This design was run with modified .lib files in place of the original ASAP7 PDK's. Gate delays, capacitances and power were changed (see the excerpt below), so these are not the results of the original ASAP7. The PDK's .lef, .gds and wire RC files are unchanged.

## src/rtl/mem_arbiter_rr_if.sv

```systemverilog
// Bus bundle between the round-robin memory arbiter, its requesting cores and the RAM.
// The lock vector exists only when ARB_LOCK_EN is defined.
interface mem_arbiter_rr_if #(
  parameter int NCORES = 8,
  parameter int AW     = 8,
  parameter int DW     = 8
);
  logic [NCORES-1:0]    req;
  logic [NCORES-1:0]    wren;
  logic [NCORES*AW-1:0] Address;
  logic [NCORES*DW-1:0] Din;
`ifdef ARB_LOCK_EN
  logic [NCORES-1:0]    lock;
`endif
  logic [DW-1:0]        RAMq;
  logic [NCORES-1:0]    gnt;
  logic [NCORES-1:0]    done;
  logic [DW-1:0]        Dq;
  logic [AW-1:0]        RAMAddress;
  logic [DW-1:0]        RAMDin;
  logic                 RAMwren;

  // master: the cores plus the RAM read port; slave: the arbiter itself
  modport master (
    output req, wren, Address, Din,
`ifdef ARB_LOCK_EN
    output lock,
`endif
    output RAMq,
    input  gnt, done, Dq, RAMAddress, RAMDin, RAMwren
  );

  modport slave (
    input  req, wren, Address, Din,
`ifdef ARB_LOCK_EN
    input  lock,
`endif
    input  RAMq,
    output gnt, done, Dq, RAMAddress, RAMDin, RAMwren
  );
endinterface

```

## src/rtl/mem_arbiter_rr.sv

```systemverilog
// Round-robin arbiter sharing one synchronous RAM among NCORES cores, 4 cycles per access.
// Optional grant locking (up to MAX_HOLD back-to-back transactions) is enabled by ARB_LOCK_EN.
module mem_arbiter_rr #(
  parameter int NCORES   = 8,
  parameter int AW       = 8,
  parameter int DW       = 8,
  parameter int MAX_HOLD = 4
) (
  input logic              clk,
  input logic              rst_n,
  mem_arbiter_rr_if.slave  bus
);

  localparam int IW = $clog2(NCORES);
  localparam logic [NCORES-1:0] ONE = NCORES'(1);

  if (NCORES < 2 || NCORES > 8 || MAX_HOLD < 1) begin : gBadParams
    $error("mem_arbiter_rr: NCORES must be 2..8 and MAX_HOLD at least 1");
  end

  typedef enum logic [1:0] {IDLE, ISSUE, WAIT, RESP} stateT;

  stateT             state;
  logic [IW-1:0]     ptr;
  logic [IW-1:0]     curCore;
  logic              isWrite;
  logic [NCORES-1:0] gntReg;
  logic [NCORES-1:0] doneReg;
  logic [DW-1:0]     dqReg;
  logic [AW-1:0]     ramAddrReg;
  logic [DW-1:0]     ramDinReg;
  logic              ramWrenReg;

  logic [IW-1:0]     winner;
  logic              anyReq;
  logic [IW-1:0]     selCore;
  logic [AW-1:0]     selAddr;
  logic [DW-1:0]     selDin;
  logic              selWren;
  logic [IW-1:0]     nextPtr;

`ifdef ARB_LOCK_EN
  localparam int HW = $clog2(MAX_HOLD + 1);
  logic [HW-1:0]     holdCnt;
  logic              holdMore;
  assign holdMore = bus.lock[curCore] && bus.req[curCore] && (holdCnt < HW'(MAX_HOLD));
`endif

  // Scan downward so the requester closest above ptr (with wrap) is the last one written.
  always_comb begin
    int            idx;
    logic [IW-1:0] cand;
    winner = ptr;
    anyReq = 1'b0;
    idx    = 0;
    cand   = '0;
    for (int k = NCORES - 1; k >= 0; k--) begin
      idx = int'(ptr) + k;
      if (idx >= NCORES) idx = idx - NCORES;
      cand = IW'(idx);
      if (bus.req[cand]) begin
        winner = cand;
        anyReq = 1'b1;
      end
    end
  end

  // A locked reissue resamples the core already holding the grant.
  assign selCore = (state == RESP) ? curCore : winner;

  always_comb begin
    selAddr = '0;
    selDin  = '0;
    selWren = 1'b0;
    for (int k = 0; k < NCORES; k++) begin
      if (selCore == IW'(k)) begin
        selAddr = bus.Address[k*AW +: AW];
        selDin  = bus.Din[k*DW +: DW];
        selWren = bus.wren[k];
      end
    end
  end

  assign nextPtr = (curCore == IW'(NCORES - 1)) ? '0 : curCore + 1'b1;

  always_ff @(posedge clk or negedge rst_n) begin
    if (!rst_n) begin
      state      <= IDLE;
      ptr        <= '0;
      curCore    <= '0;
      isWrite    <= 1'b0;
      gntReg     <= '0;
      doneReg    <= '0;
      dqReg      <= '0;
      ramAddrReg <= '0;
      ramDinReg  <= '0;
      ramWrenReg <= 1'b0;
`ifdef ARB_LOCK_EN
      holdCnt    <= '0;
`endif
    end else begin
      case (state)
        IDLE: begin
          if (anyReq) begin
            gntReg     <= ONE << winner;
            curCore    <= winner;
            ramAddrReg <= selAddr;
            ramDinReg  <= selDin;
            ramWrenReg <= selWren;
            isWrite    <= selWren;
`ifdef ARB_LOCK_EN
            holdCnt    <= HW'(1);
`endif
            state      <= ISSUE;
          end else begin
            gntReg     <= '0;
            ramWrenReg <= 1'b0;
          end
        end
        ISSUE: begin
          ramWrenReg <= 1'b0;
          state      <= WAIT;
        end
        WAIT: begin
          if (!isWrite) dqReg <= bus.RAMq;
          doneReg <= ONE << curCore;
          state   <= RESP;
        end
        RESP: begin
          doneReg <= '0;
`ifdef ARB_LOCK_EN
          if (holdMore) begin
            ramAddrReg <= selAddr;
            ramDinReg  <= selDin;
            ramWrenReg <= selWren;
            isWrite    <= selWren;
            holdCnt    <= holdCnt + 1'b1;
            state      <= ISSUE;
          end else
`endif
          begin
            gntReg <= '0;
            ptr    <= nextPtr;
            state  <= IDLE;
          end
        end
        default: state <= IDLE;
      endcase
    end
  end

  assign bus.gnt        = gntReg;
  assign bus.done       = doneReg;
  assign bus.Dq         = dqReg;
  assign bus.RAMAddress = ramAddrReg;
  assign bus.RAMDin     = ramDinReg;
  assign bus.RAMwren    = ramWrenReg;

endmodule

```

## src/flat_wrapper.sv

```systemverilog
// flat-port wrapper written by rule: the top's interface ports become plain ports
module mem_arbiter_rr_flat 
#(
  parameter int NCORES   = 8,
  parameter int AW       = 8,
  parameter int DW       = 8,
  parameter int MAX_HOLD = 4
)
  (clk, rst_n, bus_req, bus_wren, bus_Address, bus_Din, bus_RAMq, bus_gnt, bus_done, bus_Dq, bus_RAMAddress, bus_RAMDin, bus_RAMwren);
  mem_arbiter_rr_if #(.NCORES(NCORES), .AW(AW), .DW(DW)) bus_i ();
  input logic clk;
  input logic rst_n;
  input wire logic [$bits(bus_i.req)-1:0] bus_req;
  input wire logic [$bits(bus_i.wren)-1:0] bus_wren;
  input wire logic [$bits(bus_i.Address)-1:0] bus_Address;
  input wire logic [$bits(bus_i.Din)-1:0] bus_Din;
  input wire logic [$bits(bus_i.RAMq)-1:0] bus_RAMq;
  output wire logic [$bits(bus_i.gnt)-1:0] bus_gnt;
  output wire logic [$bits(bus_i.done)-1:0] bus_done;
  output wire logic [$bits(bus_i.Dq)-1:0] bus_Dq;
  output wire logic [$bits(bus_i.RAMAddress)-1:0] bus_RAMAddress;
  output wire logic [$bits(bus_i.RAMDin)-1:0] bus_RAMDin;
  output wire logic [$bits(bus_i.RAMwren)-1:0] bus_RAMwren;
  assign bus_i.req = bus_req;
  assign bus_i.wren = bus_wren;
  assign bus_i.Address = bus_Address;
  assign bus_i.Din = bus_Din;
  assign bus_i.RAMq = bus_RAMq;
  assign bus_gnt = bus_i.gnt;
  assign bus_done = bus_i.done;
  assign bus_Dq = bus_i.Dq;
  assign bus_RAMAddress = bus_i.RAMAddress;
  assign bus_RAMDin = bus_i.RAMDin;
  assign bus_RAMwren = bus_i.RAMwren;
  mem_arbiter_rr #(.NCORES(NCORES), .AW(AW), .DW(DW), .MAX_HOLD(MAX_HOLD)) u_core (.clk(clk), .rst_n(rst_n), .bus(bus_i));
endmodule
```

## config.mk

```make
export PLATFORM = asap7
export DESIGN_NAME = mem_arbiter_rr_flat
export DESIGN_NICKNAME = d
export VERILOG_FILES = /design/src/rtl/mem_arbiter_rr_if.sv /design/src/rtl/mem_arbiter_rr.sv /design/src/flat_wrapper.sv
export SDC_FILE = /design/constraint.sdc
export NUM_CORES = 1
export LEC_CHECK = 0
export ABC_AREA = 1
export BUFFER_PORTS_ARGS = -buffer_cell BUFx2_ASAP7_75t_R
export CORE_UTILIZATION = 40
export CORNER = WC
export DETAILED_ROUTE_END_ITERATION = 8
export GPL_TIMING_DRIVEN = 0
export PLACE_DENSITY_LB_ADDON = 0.3
export REMOVE_ABC_BUFFERS = 1
export SETUP_SLACK_MARGIN = 10.0
export SYNTH_ARGS = -nofsm -noshare
export SYNTH_HDL_FRONTEND = slang
export SYNTH_SLANG_ARGS = --single-unit
export WC_NLDM_LIB_FILES = /design/modified/asap7sc7p5t_AO_RVT_SS_nldm_211120.lib /design/modified/asap7sc7p5t_INVBUF_RVT_SS_nldm_220122.lib /design/modified/asap7sc7p5t_OA_RVT_SS_nldm_211120.lib /design/modified/asap7sc7p5t_SIMPLE_RVT_SS_nldm_211120.lib /design/modified/asap7sc7p5t_SEQ_RVT_SS_nldm_220123.lib
```

## constraint.sdc

```tcl
# times in ps, capacitances in fF
create_clock -name clk -period 2660 [get_ports clk]
set_input_delay 399 -clock clk [delete_from_list [all_inputs] [get_ports clk]]
set_output_delay 399 -clock clk [all_outputs]
set_load 5 [all_outputs]
```

## asap7_excerpts/config.mk

```make
# Some lines of asap7/config.mk
# The design's config.mk overrides what is set with ?=.
export DONT_USE_CELLS          = *x1p*_ASAP7* *xp*_ASAP7*
export DONT_USE_CELLS          += SDF* ICG*
export MIN_ROUTING_LAYER       ?= M2
export MIN_CLK_ROUTING_LAYER   ?= M4
export MAX_ROUTING_LAYER       ?= M7
```

## asap7_excerpts/tech.lef

```lef
# Some lines of asap7/lef/asap7_tech_1x_201209.lef
LAYER M2
  TYPE ROUTING ;
  DIRECTION HORIZONTAL ;
  WIDTH 0.018 ;
  PITCH 0.045 0.036 ;
END M2
LAYER M3
  TYPE ROUTING ;
  DIRECTION VERTICAL ;
  PITCH 0.036 ;
  WIDTH 0.018 ;
END M3
LAYER M4
  TYPE ROUTING ;
  DIRECTION HORIZONTAL ;
  PITCH 0.048 ;
  WIDTH 0.024 ;
END M4
LAYER M5
  TYPE ROUTING ;
  DIRECTION VERTICAL ;
  PITCH 0.048 ;
  WIDTH 0.024 ;
END M5
LAYER M6
  TYPE ROUTING ;
  DIRECTION HORIZONTAL ;
  PITCH 0.064 ;
  WIDTH 0.032 ;
END M6
LAYER M7
  TYPE ROUTING ;
  DIRECTION VERTICAL ;
  PITCH 0.064 ;
  WIDTH 0.032 ;
  TYPE ROUTING ;
  DIRECTION VERTICAL ;
END M7
# Some lines of asap7/lef/asap7sc7p5t_28_R_1x_220121a.lef
SITE asap7sc7p5t
  CLASS CORE ;
  SIZE 0.054 BY 0.270 ;
END asap7sc7p5t
```

## asap7_excerpts/setRC.tcl

```tcl
# Some lines of asap7/setRC.tcl
# kohm/um and fF/um, for estimates until the routed wires are extracted.
set_layer_rc -layer M2 -resistance 4.62311E-02 -capacitance 1.84542E-01
set_layer_rc -layer M3 -resistance 3.63251E-02 -capacitance 1.53955E-01
set_layer_rc -layer M4 -resistance 2.03083E-02 -capacitance 1.89434E-01
set_layer_rc -layer M5 -resistance 1.93005E-02 -capacitance 1.71593E-01
set_layer_rc -layer M6 -resistance 1.18619E-02 -capacitance 1.76146E-01
set_layer_rc -layer M7 -resistance 1.25311E-02 -capacitance 1.47030E-01
set_wire_rc -signal -resistance 3.23151E-02 -capacitance 1.73323E-01
set_wire_rc -clock -resistance 5.13971E-02 -capacitance 1.44549E-01
```

## asap7_excerpts/modified/cells.lib

```liberty
/* modified .lib (not the original values) */
/* Excerpt of the modified library that the flow read. Cells: for some kinds of gate, the type with
   the most total area after synthesis (run 1). It also covers part of the worst setup path after
   layout (run 1). Some of that path's arcs have their delay table, with only the index points near
   the path's slews and loads. Where several tables fit an arc's edges, the slowest sets its delay;
   tables that set no delay on this path are left out. The other tables are samples, cut to their
   first index points. All files have the units and conditions of the first. Other cells, attributes
   and tables are omitted. */
/* /design/modified/asap7sc7p5t_AO_RVT_SS_nldm_211120.lib (modified) */
library (asap7sc7p5t_AO_RVT_SS_nldm_211120) {
  delay_model : table_lookup;
  capacitive_load_unit (1,ff);
  leakage_power_unit : "1pW";
  time_unit : "1ps";
  voltage_unit : "1V";
  nom_voltage : 0.63;
  lu_table_template (delay_template_7x7_x1) {
    variable_1 : input_net_transition;
    variable_2 : total_output_net_capacitance;
  }
  cell (AO32x1_ASAP7_75t_R) {
    area : 0.11664;
    leakage_power () {
      value : 2516.18;
    }
    pin (Y) {
      direction : output;
      function : "(A1 * A2 * A3) + (B1 * B2)";
    }
    pin (A1) {
      direction : input;
      capacitance : 0.565043;
    }
    pin (A2) {
      direction : input;
      capacitance : 0.463253;
    }
    pin (A3) {
      direction : input;
      capacitance : 0.521696;
    }
    pin (B1) {
      direction : input;
      capacitance : 0.502624;
    }
    pin (B2) {
      direction : input;
      capacitance : 0.451444;
    }
  }
  cell (AOI21x1_ASAP7_75t_R) {
    area : 0.11664;
    pin (Y) {
      direction : output;
      function : "(!A1 * !B) + (!A2 * !B)";
      timing () {
        related_pin : "B";
        timing_sense : negative_unate;
        timing_type : combinational;
        when : "(A1 * !A2)";
        cell_fall (delay_template_7x7_x1) {
          index_1 ("20, 40");
          index_2 ("0.72, 1.44, 2.88");
          values ( \
            "17.35, 21.1356, 27.5908", \
            "23.382, 28.4564, 36.7995" \
          );
        }
      }
    }
    pin (A1) {
      direction : input;
      capacitance : 1.24563;
    }
    pin (A2) {
      direction : input;
      capacitance : 1.07128;
    }
    pin (B) {
      direction : input;
      capacitance : 1.29028;
    }
  }
}
/* /design/modified/asap7sc7p5t_INVBUF_RVT_SS_nldm_220122.lib (modified) */
library (asap7sc7p5t_INVBUF_RVT_SS_nldm_211120) {
  lu_table_template (delay_template_7x7_x1) {
    variable_1 : input_net_transition;
    variable_2 : total_output_net_capacitance;
  }
  power_lut_template (power_template_7x7_x1) {
    variable_1 : input_transition_time;
    variable_2 : total_output_net_capacitance;
  }
  cell (BUFx12f_ASAP7_75t_R) {
    area : 0.26244;
    leakage_power () {
      value : 11654.9;
    }
    pin (Y) {
      direction : output;
      function : "A";
    }
    pin (A) {
      direction : input;
      capacitance : 1.93645;
    }
  }
  cell (BUFx3_ASAP7_75t_R) {
    area : 0.08748;
    pin (Y) {
      direction : output;
      function : "A";
      timing () {
        related_pin : "A";
        timing_sense : positive_unate;
        timing_type : combinational;
        cell_rise (delay_template_7x7_x1) {
          index_1 ("20, 40, 80");
          index_2 ("2.88, 5.76, 11.52");
          values ( \
            "50.0209, 60.8665, 81.3572", \
            "60.9535, 71.7503, 92.2264", \
            "76.9228, 88.0049, 108.638" \
          );
        }
      }
    }
    pin (A) {
      direction : input;
      capacitance : 0.523059;
    }
  }
  cell (INVx1_ASAP7_75t_R) {
    area : 0.04374;
    leakage_power () {
      value : 714.23;
    }
    pin (Y) {
      direction : output;
      function : "!A";
      timing () {
        related_pin : "A";
        timing_sense : negative_unate;
        timing_type : combinational;
        cell_rise (delay_template_7x7_x1) {
          index_1 ("40, 80");
          index_2 ("0.72, 1.44, 2.88");
          values ( \
            "18.5543, 24.6801, 33.9533", \
            "24.5915, 33.1214, 45.9301" \
          );
        }
      }
      internal_power () {
        related_pin : "A";
        rise_power (power_template_7x7_x1) {
          index_1 ("5, 10, 20");
          index_2 ("0.72, 1.44");
          values ( \
            "0.0795791, 0.0808076", \
            "0.0773042, 0.0790553", \
            "0.0746976, 0.0759082" \
          );
        }
      }
    }
    pin (A) {
      direction : input;
      capacitance : 0.515102;
    }
  }
}
/* /design/modified/asap7sc7p5t_OA_RVT_SS_nldm_211120.lib (modified) */
library (asap7sc7p5t_OA_RVT_SS_nldm_211120) {
  lu_table_template (delay_template_7x7_x1) {
    variable_1 : input_net_transition;
    variable_2 : total_output_net_capacitance;
  }
  cell (OAI21x1_ASAP7_75t_R) {
    area : 0.11664;
    leakage_power () {
      value : 2176.5;
    }
    pin (Y) {
      direction : output;
      function : "(!A1 * !A2) + (!B)";
      timing () {
        related_pin : "A2";
        timing_sense : negative_unate;
        timing_type : combinational;
        cell_fall (delay_template_7x7_x1) {
          index_1 ("20, 40, 80, 160");
          index_2 ("0.72, 1.44");
          values ( \
            "13.4285, 16.425", \
            "16.997, 20.4562", \
            "22.171, 26.6762", \
            "29.0528, 35.2146" \
          );
        }
      }
    }
    pin (A1) {
      direction : input;
      capacitance : 1.03852;
    }
    pin (A2) {
      direction : input;
      capacitance : 0.883111;
    }
    pin (B) {
      direction : input;
      capacitance : 1.17924;
    }
  }
}
/* /design/modified/asap7sc7p5t_SIMPLE_RVT_SS_nldm_211120.lib (modified) */
library (asap7sc7p5t_SIMPLE_RVT_SS_nldm_211120) {
  lu_table_template (delay_template_7x7_x1) {
    variable_1 : input_net_transition;
    variable_2 : total_output_net_capacitance;
  }
  power_lut_template (power_template_7x7_x1) {
    variable_1 : input_transition_time;
    variable_2 : total_output_net_capacitance;
  }
  cell (AND3x1_ASAP7_75t_R) {
    area : 0.08748;
    leakage_power () {
      value : 2261.7;
    }
    pin (Y) {
      direction : output;
      function : "(A * B * C)";
      timing () {
        related_pin : "C";
        timing_sense : positive_unate;
        timing_type : combinational;
        cell_rise (delay_template_7x7_x1) {
          index_1 ("20, 40, 80");
          index_2 ("1.44, 2.88");
          values ( \
            "59.7933, 73.928", \
            "65.0348, 79.1405", \
            "73.6909, 88.1747" \
          );
        }
      }
    }
    pin (A) {
      direction : input;
      capacitance : 0.669375;
    }
    pin (B) {
      direction : input;
      capacitance : 0.623582;
    }
    pin (C) {
      direction : input;
      capacitance : 0.622618;
    }
  }
  cell (NAND2x1_ASAP7_75t_R) {
    area : 0.08748;
    leakage_power () {
      value : 1407.46;
    }
    pin (Y) {
      direction : output;
      function : "(!A) + (!B)";
    }
    pin (A) {
      direction : input;
      capacitance : 0.971144;
    }
    pin (B) {
      direction : input;
      capacitance : 0.970666;
    }
  }
  cell (NAND3x1_ASAP7_75t_R) {
    area : 0.16038;
    pin (Y) {
      direction : output;
      function : "(!A) + (!B) + (!C)";
      timing () {
        related_pin : "C";
        timing_sense : negative_unate;
        timing_type : combinational;
        cell_rise (delay_template_7x7_x1) {
          index_1 ("40, 80, 160");
          index_2 ("0.72, 1.44");
          values ( \
            "38.0711, 43.8086", \
            "52.0593, 59.4082", \
            "71.5263, 81.7011" \
          );
        }
      }
    }
    pin (A) {
      direction : input;
      capacitance : 1.26557;
    }
    pin (B) {
      direction : input;
      capacitance : 1.22967;
    }
    pin (C) {
      direction : input;
      capacitance : 1.17524;
    }
  }
  cell (NOR2x1_ASAP7_75t_R) {
    area : 0.08748;
    pin (Y) {
      direction : output;
      function : "(!A * !B)";
      timing () {
        related_pin : "A";
        timing_sense : negative_unate;
        timing_type : combinational;
        cell_fall (delay_template_7x7_x1) {
          index_1 ("40, 80");
          index_2 ("2.88, 5.76");
          values ( \
            "37.039, 51.3606", \
            "50.6722, 67.4878" \
          );
        }
      }
    }
    pin (A) {
      direction : input;
      capacitance : 0.996617;
    }
    pin (B) {
      direction : input;
      capacitance : 1.01299;
    }
  }
  cell (NOR3x1_ASAP7_75t_R) {
    area : 0.16038;
    leakage_power () {
      value : 1522.27;
    }
    pin (Y) {
      direction : output;
      function : "(!A * !B * !C)";
      internal_power () {
        related_pin : "C";
        rise_power (power_template_7x7_x1) {
          index_1 ("5, 10");
          index_2 ("0.72, 1.44");
          values ( \
            "0.627047, 0.627232", \
            "0.625396, 0.626815" \
          );
        }
      }
    }
    pin (A) {
      direction : input;
      capacitance : 1.31085;
    }
    pin (B) {
      direction : input;
      capacitance : 1.27067;
    }
    pin (C) {
      direction : input;
      capacitance : 1.22285;
    }
  }
  cell (OR2x2_ASAP7_75t_R) {
    area : 0.08748;
    leakage_power () {
      value : 3262.26;
    }
    pin (Y) {
      direction : output;
      function : "(A) + (B)";
    }
    pin (A) {
      direction : input;
      capacitance : 0.515607;
    }
    pin (B) {
      direction : input;
      capacitance : 0.530635;
    }
  }
  cell (OR3x1_ASAP7_75t_R) {
    area : 0.08748;
    pin (Y) {
      direction : output;
      function : "(A) + (B) + (C)";
      timing () {
        related_pin : "A";
        timing_sense : positive_unate;
        timing_type : combinational;
        cell_rise (delay_template_7x7_x1) {
          index_1 ("20, 40, 80");
          index_2 ("2.88, 5.76, 11.52");
          values ( \
            "58.337, 86.2933, 141.905", \
            "66.7834, 94.7862, 150.456", \
            "77.905, 105.981, 161.718" \
          );
        }
      }
    }
    pin (A) {
      direction : input;
      capacitance : 0.598605;
    }
    pin (B) {
      direction : input;
      capacitance : 0.556884;
    }
    pin (C) {
      direction : input;
      capacitance : 0.557452;
    }
  }
  cell (TIEHIx1_ASAP7_75t_R) {
    area : 0.04374;
    leakage_power () {
      value : 1.9862;
    }
    pin (H) {
      direction : output;
      function : "1";
    }
  }
  cell (XOR2x2_ASAP7_75t_R) {
    area : 0.16038;
    leakage_power () {
      value : 5628.52;
    }
    pin (Y) {
      direction : output;
      function : "(A * !B) + (!A * B)";
      timing () {
        related_pin : "A";
        timing_sense : positive_unate;
        timing_type : combinational;
        when : "!B";
        cell_fall (delay_template_7x7_x1) {
          index_1 ("20, 40, 80");
          index_2 ("2.88, 5.76, 11.52");
          values ( \
            "54.4782, 64.3817, 81.3909", \
            "61.5096, 71.4106, 88.416", \
            "74.2905, 84.0512, 101.197" \
          );
        }
      }
    }
    pin (A) {
      direction : input;
      capacitance : 0.965871;
    }
    pin (B) {
      direction : input;
      capacitance : 1.02732;
    }
  }
}
/* /design/modified/asap7sc7p5t_SEQ_RVT_SS_nldm_220123.lib (modified) */
library (asap7sc7p5t_SEQ_RVT_SS_nldm_220123) {
  lu_table_template (delay_template_7x7) {
    variable_1 : input_net_transition;
    variable_2 : total_output_net_capacitance;
  }
  power_lut_template (passive_power_template_7x1) {
    variable_1 : input_transition_time;
  }
  cell (DFFASRHQNx1_ASAP7_75t_R) {
    area : 0.37908;
    leakage_power () {
      value : 6847.51;
    }
    pin (QN) {
      direction : output;
      function : "IQN";
      timing () {
        related_pin : "CLK";
        timing_sense : non_unate;
        timing_type : rising_edge;
        cell_fall (delay_template_7x7) {
          index_1 ("20, 40, 80");
          index_2 ("2.88, 5.76, 11.52, 23.04");
          values ( \
            "148.829, 176.77, 221.218, 300.311", \
            "158.232, 186.154, 230.649, 309.717", \
            "173.264, 201.215, 245.717, 324.714" \
          );
        }
      }
    }
    pin (CLK) {
      direction : input;
      capacitance : 0.48172;
      internal_power () {
        when : "(!D * !RESETN * !SETN * !QN)";
        rise_power (passive_power_template_7x1) {
          index_1 ("5, 10, 20");
          values ( \
            "0.171937, 0.170664, 0.168647" \
          );
        }
      }
    }
    pin (D) {
      direction : input;
      capacitance : 0.58587;
    }
    pin (RESETN) {
      direction : input;
      capacitance : 0.781468;
    }
    pin (SETN) {
      direction : input;
      capacitance : 1.13932;
    }
    ff (IQN,IQNN) {
      clear : "!SETN";
      clocked_on : "CLK";
      next_state : "!D";
      preset : "!RESETN";
    }
  }
}
```

The following results are with the modified .lib, not the original.
# Word level (Yosys, flattened, before mapping)
# Index checks and enable logic that the tools add are counted.
# word_totals
output_inout_bits	41
in_bits	154
register_bits	50
elab_cells	137
# classes
eq_ne	12
reduce_logical	7
n_lt_le_gt_ge	16
bitwise_logic	1
shifts	2
n_addsub	16
mux	73
# ops
cell	n
8-bit 2-to-1 mux	17
3-bit 2-to-1 mux	18
3-bit by 4-bit < comparator with 1-bit output, second input constant	8
8-bit case mux with 2 select lines	2
4-bit greater-or-equal comparator, second input constant	7
1-bit 2-to-1 mux	25
1-bit binary-select mux with 3-bit select	8
3-bit by 1-bit subtractor with 3-bit output, second input constant	8
3-bit by 3-bit adder with 4-bit output, second input constant	4
1-bit by 3-bit left shift with 8-bit output, first input constant	2
3-bit equality test, second input constant	5
3-bit by 2-bit adder with 4-bit output, second input constant	2
2-bit case mux with 4 select lines	1
3-bit by 2-bit equality test with 1-bit output, second input constant	2
2-bit nonzero test	3
3-bit by 1-bit adder with 4-bit output, second input constant	1
2-bit equality test, second input constant	2
3-bit by 4-bit greater-or-equal comparator with 1-bit output, second input constant	1
2-bit AND reduction	2
3-bit by 1-bit adder with 3-bit output, second input constant	1
3-bit by 1-bit equality test with 1-bit output, second input constant	1
3-bit zero test	1
2-bit by 1-bit equality test with 1-bit output, second input constant	1
2-bit zero test	1
4 further kinds	4

# Logic depth before layout (Yosys ltp)
# Gate-level depths: netlist (run 1).
# depth
depth_word	25
mapped_depth	26
mapped_depth_nobuf	22

# Worst setup path after synthesis (run 1)
# OpenSTA, ideal clock, no wires.
# synth_timing
kind	input to register
startpoint	input bus_req[0]
endpoint	register u_core.ramAddrReg[2], in the netlist u_core.bus.RAMAddress[2]
stages	21
required_ps	2614.7
arrival_time_ps	1021.7
setup_time_ps	45.3
setup_slack_ps	1593.0
path_buffers	2
path_cell_list	INVx1 > NOR2x1 > NOR2x1 > NOR2x1 > OAI21x1 > NAND2x2 > INVx2 > OAI21x1 > AOI21x1 > OAI21x1 > NAND3x1 > NAND2x1 > OAI21x1 > OAI21x1 > BUFx12f > NOR2x2 > BUFx12f > AOI22x1 > NAND2x1 > OAI21x1 > INVx2
# synth_between
elab_chain_cells	20
word_cells_on_any_way	50
cone_classes	7 x eq/ne; 41 x mux; 2 x reduce/logical
# synth_rtl
item	line	text
start, declared	flat_wrapper.sv:13	input wire logic [$bits(bus_i.req)-1:0] bus_req;
1-bit binary-select mux with 3-bit select	mem_arbiter_rr.sv:61	if (bus.req[cand]) begin
1-bit 2-to-1 mux (not written as such)	mem_arbiter_rr.sv:61	
3-bit 2-to-1 mux (8 in a row)	mem_arbiter_rr.sv:61	
3-bit 2-to-1 mux	mem_arbiter_rr.sv:69	assign selCore = (state == RESP) ? curCore : winner;
3-bit zero test	mem_arbiter_rr.sv:76	if (selCore == IW'(k)) begin
8-bit 2-to-1 mux (8 in a row)	mem_arbiter_rr.sv:76	
end signal, assigned	mem_arbiter_rr.sv:107	ramAddrReg <= selAddr;
end, declared	mem_arbiter_rr.sv:30	logic [AW-1:0] ramAddrReg;
# Parallel ways exist; a longest one is shown, timed or not. The select of a mux whose other input is x is not followed.
# A chain may end at the register's enable or synchronous reset.

# Worst setup path after layout (run 1)
# layout_timing
startpoint	register u_core.ptr[0]
endpoint	register u_core.ramDinReg[0], in the netlist u_core.bus.RAMDin[0]
# layout_between
elab_chain_cells	23
word_cells_on_any_way	81
cone_classes	15 x add/sub; 8 x order compare; 7 x eq/ne; 49 x mux; 2 x reduce/logical
# layout_rtl
item	line	text
start, declared	mem_arbiter_rr.sv:24	logic [IW-1:0] ptr;
start signal, assigned	mem_arbiter_rr.sv:143	ptr <= nextPtr;
3-bit by 3-bit adder with 4-bit output	mem_arbiter_rr.sv:58	idx = int'(ptr) + k;
4-bit greater-or-equal comparator / 3-bit by 1-bit subtractor with 3-bit output (equally long branches)	mem_arbiter_rr.sv:59	if (idx >= NCORES) idx = idx - NCORES;
3-bit 2-to-1 mux	mem_arbiter_rr.sv:59	
1-bit binary-select mux with 3-bit select	mem_arbiter_rr.sv:61	
1-bit 2-to-1 mux (not written as such)	mem_arbiter_rr.sv:61	
3-bit 2-to-1 mux (8 in a row)	mem_arbiter_rr.sv:61	
3-bit 2-to-1 mux	mem_arbiter_rr.sv:69	
3-bit zero test	mem_arbiter_rr.sv:76	
8-bit 2-to-1 mux (8 in a row)	mem_arbiter_rr.sv:76	
end signal, assigned	mem_arbiter_rr.sv:108	ramDinReg <= selDin;
end, declared	mem_arbiter_rr.sv:31	logic [DW-1:0] ramDinReg;
# Parallel ways exist; a longest one is shown, timed or not. The select of a mux whose other input is x is not followed.

# Use of the excerpt's cells after synthesis (run 1)
# synth_cells_by_type
lib_cell	n	area_um2
DFFASRHQNx1	50	18.954
NOR3x1	83	13.312
INVx1	178	7.786
OAI21x1	65	7.582
NAND2x1	81	7.086
NOR2x1	81	7.086
NAND3x1	26	4.170
BUFx12f	14	3.674
AO32x1	16	1.866
AOI21x1	11	1.283
XOR2x2	7	1.123
AND3x1	11	0.962
BUFx3	8	0.700
OR2x2	1	0.087
OR3x1	1	0.087
TIEHIx1	1	0.044
types not in the excerpt (16)	91	8.646
all cells	725	84.447

# Worst setup path after layout (run 1), arc by arc
# Extracted parasitics: loads include the wires, and delays are computed at the effective capacitance, not at the whole load.
# layout_path_start
kind	register to register
launch_clk_at_ps	149.9
# layout_path_arcs
lib_cell	pins	edge_in_out	input_wire_delay_ps	input_slew_ps	output_load_fF	cell_delay_ps
DFFASRHQNx1	CLK -> QN	rise -> fall	0.0	78.7	5.98	202.0
BUFx4f	A -> Y	fall -> fall	1.2	123.9	6.71	101.7
BUFx4f	A -> Y	fall -> fall	1.0	46.4	6.04	72.9
XOR2x2	A -> Y	fall -> fall	0.5	37.8	9.37	80.6
INVx2	A -> Y	fall -> rise	1.5	67.0	5.77	41.1
NOR2x1	A -> Y	rise -> fall	0.4	51.8	2.98	41.5
OAI21x1	A2 -> Y	fall -> rise	0.2	47.0	2.50	33.0
NAND2x1	B -> Y	rise -> fall	0.3	49.6	2.62	36.0
INVx1	A -> Y	fall -> rise	0.1	42.7	2.02	29.0
AND3x1	B -> Y	rise -> rise	0.1	36.5	0.70	56.7
AND3x1	C -> Y	rise -> rise	0.0	27.3	2.42	71.2
OR3x1	A -> Y	rise -> rise	0.3	60.9	4.68	89.9
BUFx4f	A -> Y	rise -> rise	0.1	112.3	5.07	87.9
BUFx4f	A -> Y	rise -> rise	1.3	45.4	5.65	67.3
BUFx4f	A -> Y	rise -> rise	1.3	44.0	6.08	68.1
BUFx4f	A -> Y	rise -> rise	0.5	46.1	6.06	68.7
BUFx3	A -> Y	rise -> rise	0.6	46.2	3.59	66.0
AOI21x1	B -> Y	rise -> fall	0.3	39.4	1.17	26.3
NAND3x1	C -> Y	fall -> rise	0.1	42.5	0.93	40.7
OAI21x1	A2 -> Y	rise -> fall	0.1	42.6	1.04	18.9
INVx2	A -> Y	fall -> rise	0.1	22.7	0.61	11.1
# layout_capture
arrival_time_ps	1470.6
required_ps	2779.7
setup_slack_ps	1309.2

The following results are with the modified .lib, not the original.
==> impl_metrics.ini, run 1 <==
[yosys]
ys_warn_count = 1
synth_cells = 725
synth_top_area_share_pct = 22.4
async_reset_ff_share_pct = 100
synth.avg_cell_area_um2 = 0.116
ys_seq_area_share_pct = 22.4
ys_top_cells_by_area = DFFASRHQNx1, NOR3x1, INVx1, OAI21x1, NAND2x1
synth_ff_type = DFFASRHQNx1
synth_area_leader_cell = DFFASRHQNx1
synthDistinctLibCells = 32
synth_area_um2 = 84.4
synth_seq_cells = 50

[global_routing]
grt_pass1_wl_um = 3120
grtUsageTotal_pct = 9.07
grt_overflow = 0
grt_max_degree = 23
grt_pass1_vias = 6326

[setup_path]
rr_worst_depth = 20
cpMaxStageDelayCell = DFFASRHQNx1
crit_path_end_kind = flip-flop
path_buf_inv = 10
r2r_start = u_core.ptr[0]
worstPathMaxFanout = 8
path_depth = 20
cp.required_ps = 2780
r2r_end = u_core.bus.RAMDin[0]
arrival_ps = 1471
critPathMaxStageDelay_ps = 202
crit_family = buffers and inverters
crit_type = flip-flop to flip-flop
cp_common_cell = BUFx4f
startpoint_type = flip-flop
path_cells = BUFx4f, BUFx4f, XOR2x2, INVx2, NOR2x1, OAI21x1, NAND2x1, INVx1, AND3x1, AND3x1, OR3x1, BUFx4f, BUFx4f, BUFx4f, BUFx4f, BUFx3, AOI21x1, NAND3x1, OAI21x1, INVx2
ff2ff_setup_slack_ps = 1309

[place]
gp_congestion = 0.551
io_buffers = 194
place_ws_ps = 1285
dpl.hpwl_um = 1690

[sta]
setup_violations = 0
tns_ps = 0
worstMarginPinSlew_ps = 277
max_freq_ghz = 0.740
finalCritPeriodShare_pct = 50.8
finClkSkew_ps = 11.6
rsz0062_at_grt = false
maxSlewHeadroom_pct = 13.4
finalWorstPathRequiredPeriod_ps = 1351
final_hold_viol_count = 0
slew_viol_final = 0
fin_ws_ps = 1309

[clock_network]
clock_sinks = 50
root_buffer = BUFx4
h-tree-depth = 2
ctsResizeCount = 0
cts_inserted_buffers = 5
cts_tree = done
insertion_delay_ps = 150
path_clk_slew_ps = 79
postCtsSetupBuffers = 0
ctsHoldBuffers = 0
clk_path_buf_depth = 2

[run_status]
outcome = finished, final reports clean

[detailed_routing]
routedWlPerCell_um = 1.81
firstDrtPassIters = 4
routed_wl_um = 1950
drc = 0
drtIter0Drc = 77
vias = 6378
avgViaCountPerCell = 5.92
postRouteAntennaNets = 0

[finish]
area_delta_synth_final_pct = 22.7
finalNetCount = 1125
antenna_cells = 0
fillers = 1189
final_common_cell = BUFx2
final_cell_mix = BUFx2, INVx1, NOR3x1
drive_gt1_share_pct = 29.9

[floorplanning]
placementRows = 53
coreArea_um2 = 207
start_util_pct = 40.8
dieArea_um2 = 273
die_h_um = 16.5
ios = 195
die_w_um = 16.5

[hold_path]
min_from = u_core.bus.RAMwren
hold_path.class = flip-flop to flip-flop
hold_depth = 1
whs_endpoint = u_core.bus.RAMwren

[run]
maxCapViolCount = 0
[state kept, by name (all words and copies together) (netlist names), 2 cells and up]
signal,flops
u_core.state,2
u_core.curCore,3
u_core.bus.Dq,8
u_core.bus.RAMDin,8
u_core.ptr,3
u_core.bus.done,8
u_core.bus.gnt,8
u_core.bus.RAMAddress,8
[cell families (layout without fill, tap and decap cells)]
family	count (synthesis)	in the layout	share of synthesized area [%]
buffers and inverters	243	441	18.3
AND/OR/NAND/NOR	299	299	41.0
XOR/XNOR	8	8	1.52
flip-flops	50	50	22.4
AO/OA/AOI/OAI	124	124	16.7
other	1	50	0.0518
[cell type report]
| class | count | area, µm² | share of cell area (%) |
|---|---|---|---|
| clock buffer | 6 | 0.612 | 0.591 |
| clock inverter | 2 | 0.190 | 0.183 |
| inverter | 206 | 9.46 | 9.13 |
| multi-input combinational | 431 | 50.0 | 48.2 |
| sequential | 50 | 19.0 | 18.3 |
| tap | 106 | 3.09 | 2.98 |
| tie | 50 | 2.19 | 2.11 |
| timing repair buffer | 227 | 19.2 | 18.5 |
[synth_stat cells (11+ instances only)]
library cell / count
AO21x1: 21
AO32x1: 16
NOR2x1: 81
NOR3x1: 83
DFFASRHQNx1: 50
INVx1: 178
NAND3x1: 26
AND3x1: 11
OAI21x1: 65
NAND2x1: 81
BUFx12f: 14
AOI21x1: 11
INVx2: 26
[per-layer routing]
| layer | global-route usage, % | up-vias | wire [µm] |
|---|---|---|---|
| M1 | - | 2658 | - |
| M2 | 19.8 | 3277 | 735 |
| M3 | 17.4 | 351 | 875 |
| M4 | 4.29 | 92 | 241 |
| M5 | 3.02 | 0 | 99 |
| M6 | 0 | 0 | 0 |
| M7 | 0 | - | 0 |
[worst max path at each step]
stage / slack, ps / endpoint / startpoint
after floorplan: 1148 / u_core.isWrite / bus_req[0]
after global placement: 877 / u_core.isWrite / bus_req[0]
after detailed placement: 1285 / u_core.bus.RAMDin[0] / bus_req[0]
after CTS: 1313 / u_core.bus.RAMDin[0] / u_core.ptr[0]
after global routing: 1266 / u_core.bus.RAMDin[0] / u_core.ptr[0]
final: 1309 / u_core.bus.RAMDin[0] / u_core.ptr[0]
[through the flow]
| step | hold WS [ps] | std cells | utilization (%) | instance area [µm²] |
|---|---|---|---|---|
| CTS | 104 | 1078 | 50.0 | 104 |
| global route | 109 | 1078 | 50.0 | 104 |
| detailed placement | 107 | 1070 | 49.7 | 103 |
| finish | 105 | 1078 | 50.0 | 104 |
| floorplan | 101 | 737 | - | 80.6 |
| global placement | 105 | 1037 | 47.2 | 97.8 |
Power of run 1 is left out: the tool's default activity adds up to more than one toggle a clock period on the data nets, which glitch-free logic cannot reach.
==> run 2, diff against run 1 <==
- clock period: 2660 -> 1250 ps (I/O delays scaled with it)
The following results are with the modified .lib, not the original.
==> impl_metrics.ini, run 2 (synthesized netlist as in run 1, its figures left out) <==
[sta]
setup_violations = 0
slew_viol_final = 0
max_freq_ghz = 0.835
rsz0062_at_grt = false
finalWorstPathRequiredPeriod_ps = 1197
final_hold_viol_count = 0
maxSlewHeadroom_pct = 13.3
worstMarginPinSlew_ps = 277
finClkSkew_ps = 12.2
finalCritPeriodShare_pct = 95.8

[place]
io_buffers = 194
placed_area_um2 = 103
placedCellCount = 1070
dpl.hpwl_um = 1690
gp_congestion = 0.551

[detailed_routing]
vias = 6428
firstDrtPassIters = 6
avgViaCountPerCell = 5.90
routedWlPerCell_um = 1.81
drc = 0
routed_wl_um = 1970
postRouteAntennaNets = 0
drtIter0Drc = 71

[setup_path]
crit_type = flip-flop to flip-flop
rr_worst_depth = 20
worstPathMaxFanout = 8
arrival_ps = 1317
r2r_start = u_core.ptr[1]
cp.required_ps = 1370
startpoint_type = flip-flop
crit_path_end_kind = flip-flop
startpoint = u_core.ptr[1]

[finish]
seqCellArea_um2 = 19.0
finalNetCount = 1137
area_delta_synth_final_pct = 24.1
final_common_cell = BUFx2
antenna_cells = 0
fin_util_pct = 50.6
fillers = 1180
drive_gt1_share_pct = 30.9
fin_cells = 1090
final_cell_mix = BUFx2, INVx1, NOR3x1
multi_input_area_um2 = 50.0
final_area_um2 = 105

[clock_network]
root_buffer = BUFx4
h-tree-depth = 2
cts_tree = done
path_clk_slew_ps = 79
clock_sinks = 50
insertion_delay_ps = 150
clk_path_buf_depth = 2
ctsHoldBuffers = 0
cts_inserted_buffers = 5

[run]
maxCapViolCount = 0

[floorplanning]
die_w_um = 16.5
placementRows = 53
die_h_um = 16.5
ios = 195
coreArea_um2 = 207
start_util_pct = 40.8
dieArea_um2 = 273

[global_routing]
grtUsageTotal_pct = 9.11
grt_pass1_wl_um = 3130
grt_max_degree = 23
grt_overflow = 0
grt_pass1_vias = 6351

[hold_path]
hold_path.class = input pin to async pin

[run_status]
outcome = finished, final reports clean
## run 2: changes by cell type in the layout (fill, tap and decap cells not counted), sizes merged
cell	previous run	this run
BUF	233	245
## run 2: path summary, 6_finish.rpt
path / end / slack [ps]
max: u_core.bus.RAMDin[0] / 53
min: u_core.bus.Dq[5] / 41
max reg2reg: u_core.bus.RAMDin[0] / 53
min reg2reg: u_core.bus.RAMwren / 105
max in group asynchronous: u_core.bus.RAMAddress[3] / 1043
min in group clk: u_core.bus.RAMDin[2] / 85
## run 2: stage by stage
| step | worst slack (ps) | TNS (ps) | hold slack, ps |
|---|---|---|---|
| 2_1_floorplan | -187 | -3101 | 101 |
| 3_3_place_gp | -432 | -7607 | 105 |
| 3_5_place_dp | -72.7 | -213 | 107 |
| 4_1_cts | 24.1 | 0 | 35.3 |
| 5_1_grt | 11.1 | 0 | 31.0 |
| 6_report | 52.5 | 0 | 40.9 |
## run 2: final cells by class
class,count,share of cell area (%)
clock buffers,6,0.584
repair buffers,239,19.4
inverters,206,9.03
tie cells,50,2.09
clock inverters,2,0.181
flip-flops and latches,50,18.1
well taps,106,2.95
multi-input cells,431,47.7
## run 2: timing repair
| item | 4_1_cts | 5_1_grt |
|---|---|---|
| endpoints found under the setup margin | 15 | 12 |
| gates resized for setup | 2 | 2 |
| pin swaps | 1 | 1 |
| setup buffers | 3 | 9 |
| cloned | 0 | 0 |
## run 2: layer usage
metal / GRT usage, % / part of all wire (%) / wire length [µm] / up-vias
M4: 4.47 / 12 / 244 / 91
M6: 0 / 0 / 0 / 0
M7: 0 / 0 / 0 / -
M5: 3.02 / 5.0 / 99 / 0
M3: 17.5 / 45 / 886 / 356
M2: 19.7 / 38 / 739 / 3299
M1: - / - / - / 2682
## run 2: critical path: stages, from the launching register on
cell	delay, ps
DFFASRHQNx1	158
BUFx6f	75
BUFx4f	66
XOR2x2	80
INVx2	41
NOR2x1	41
OAI21x1	33
NAND2x1	36
INVx1	29
AND3x1	57
AND3x1	70
OR3x2	60
BUFx4f	57
BUFx4f	66
BUFx4f	69
BUFx6f	62
BUFx3	61
AOI21x1	26
NAND3x1	41
OAI21x1	19
INVx2	11
Power of run 2 is left out for the same reason.
==> run 3, diff against run 2 <==
- BUFFER_PORTS_ARGS: -buffer_cell BUFx2_ASAP7_75t_R -> -buffer_cell BUFx3_ASAP7_75t_R
- PLACE_DENSITY_LB_ADDON: 0.3 -> 0.1
The following results are with the modified .lib, not the original.
==> impl_metrics.ini, run 3 (synthesized netlist as in run 1, its figures left out) <==
[floorplanning]
start_util_pct = 40.8
coreArea_um2 = 207
die_w_um = 16.5
die_h_um = 16.5
ios = 195
placementRows = 53
dieArea_um2 = 273

[detailed_routing]
drtIter0Drc = 88
avgViaCountPerCell = 5.89
routed_wl_um = 2010
vias = 6386
drc = 0
routedWlPerCell_um = 1.86
wl_m4_um = 240
drt-m2-wl_um = 763
route.m3.wl_um = 856
postRouteAntennaNets = 0
firstDrtPassIters = 4

[sta]
fin_ws_ps = 49.1
slew_viol_final = 0
rsz0062_at_grt = false
max_freq_ghz = 0.833
finalWorstPathRequiredPeriod_ps = 1201
final_hold_viol_count = 0
tns_ps = 0
finalCritPeriodShare_pct = 96.1
setup_violations = 0
maxSlewHeadroom_pct = 15.5
finClkSkew_ps = 10.6
worstMarginPinSlew_ps = 270

[finish]
final_cell_mix = BUFx3, INVx1, NOR3x1
final_area_um2 = 108
area_delta_synth_final_pct = 27.4
finalNetCount = 1131
final_common_cell = BUFx3
fin_cells = 1084
antenna_cells = 0
drive_gt1_share_pct = 30.6

[setup_path]
crit_type = flip-flop to flip-flop
arrival_ps = 1323
worstPathMaxFanout = 8
crit_path_end_kind = flip-flop
startpoint_type = flip-flop
cp.required_ps = 1372

[run]
maxCapViolCount = 0

[place]
place_ws_ps = -57.8
placed_area_um2 = 106
io_buffers = 194
placedCellCount = 1069
dpl.hpwl_um = 1700
gp_congestion = 0.576

[global_routing]
grt_pass1_wl_um = 3090
grtUsageTotal_pct = 9.11
grt_pass1_vias = 6225
grt_overflow = 0
grt_max_degree = 28

[hold_path]
hold_path.class = input pin to async pin

[clock_network]
cts_inserted_buffers = 5
h-tree-depth = 2
clock_sinks = 50
insertion_delay_ps = 150
cts_tree = done
root_buffer = BUFx4
path_clk_slew_ps = 79
clk_path_buf_depth = 2

[run_status]
outcome = finished, final reports clean
[run 3: cell types whose count changed in the layout (fill, tap and decap cells not counted), sizes merged]
cell	before	now
BUF	245	239
[run 3: per-stage QoR]
| step | utilization [%] | hold WS, ps |
|---|---|---|
| global route | 52.0 | 20.2 |
| CTS | 51.5 | 25.6 |
| finish | 52.0 | 28.3 |
| floorplan | - | 101 |
| detailed placement | 51.0 | 107 |
| global placement | 48.6 | 106 |
[run 3: final timing paths]
kind | from | end | slack (ps) | cells after the start
worst min-delay path | rst_n | u_core.bus.Dq[3] | 28 | 1
worst max-delay path | u_core.ptr[1] | u_core.bus.RAMAddress[3] | 49 | 20
worst min register to register | u_core.bus.RAMwren | u_core.bus.RAMwren | 102 | 1
min in group clk | bus_Din[35] | u_core.bus.RAMDin[3] | 80 | 5
worst max register to register | u_core.ptr[1] | u_core.bus.RAMAddress[3] | 49 | 20
max in group asynchronous | rst_n | u_core.bus.RAMDin[5] | 1085 | 2
[run 3: worst max-delay path: stages, from the launching register on]
cell	delay, ps
DFFASRHQNx1	161
BUFx6f	73
BUFx6f	58
XOR2x2	75
INVx2	40
NOR2x1	41
OAI21x1	33
NAND2x1	38
INVx1	29
AND3x1	56
AND3x1	71
OR3x1	64
BUFx6f	61
BUFx3	67
BUFx4f	70
BUFx6f	60
BUFx3	65
AOI21x1	30
NAND3x1	42
OAI21x1	19
INVx2	11
[run 3: final cells by class]
class,instances,area (µm²)
tie,50,2.19
inverter,206,9.46
clock inverter,2,0.190
clock buffer,6,0.612
fill,1245,99.5
tap,106,3.09
sequential,50,19.0
timing repair buffer,233,23.0
multi-input combinational,431,50.1
[run 3: what timing repair did]
action | CTS | global route
hold endpoints to repair | 0 | 0
resized for setup | 3 | 1
setup buffers | 3 | 2
pin swaps | 1 | 0
gates cloned | 0 | 2
setup endpoints to repair | 14 | 14
hold buffers | 0 | 0
[run 3: layer usage]
layer / share of wire, % / track usage (%) / up-vias
M5: 7.6 / 4.50 / 0
M4: 12 / 4.63 / 107
M6: 0 / 0 / 0
M2: 38 / 19.9 / 3283
M1: - / - / 2670
M3: 43 / 16.2 / 326
M7: 0 / 0 / -
Power of run 3 is left out for the same reason.
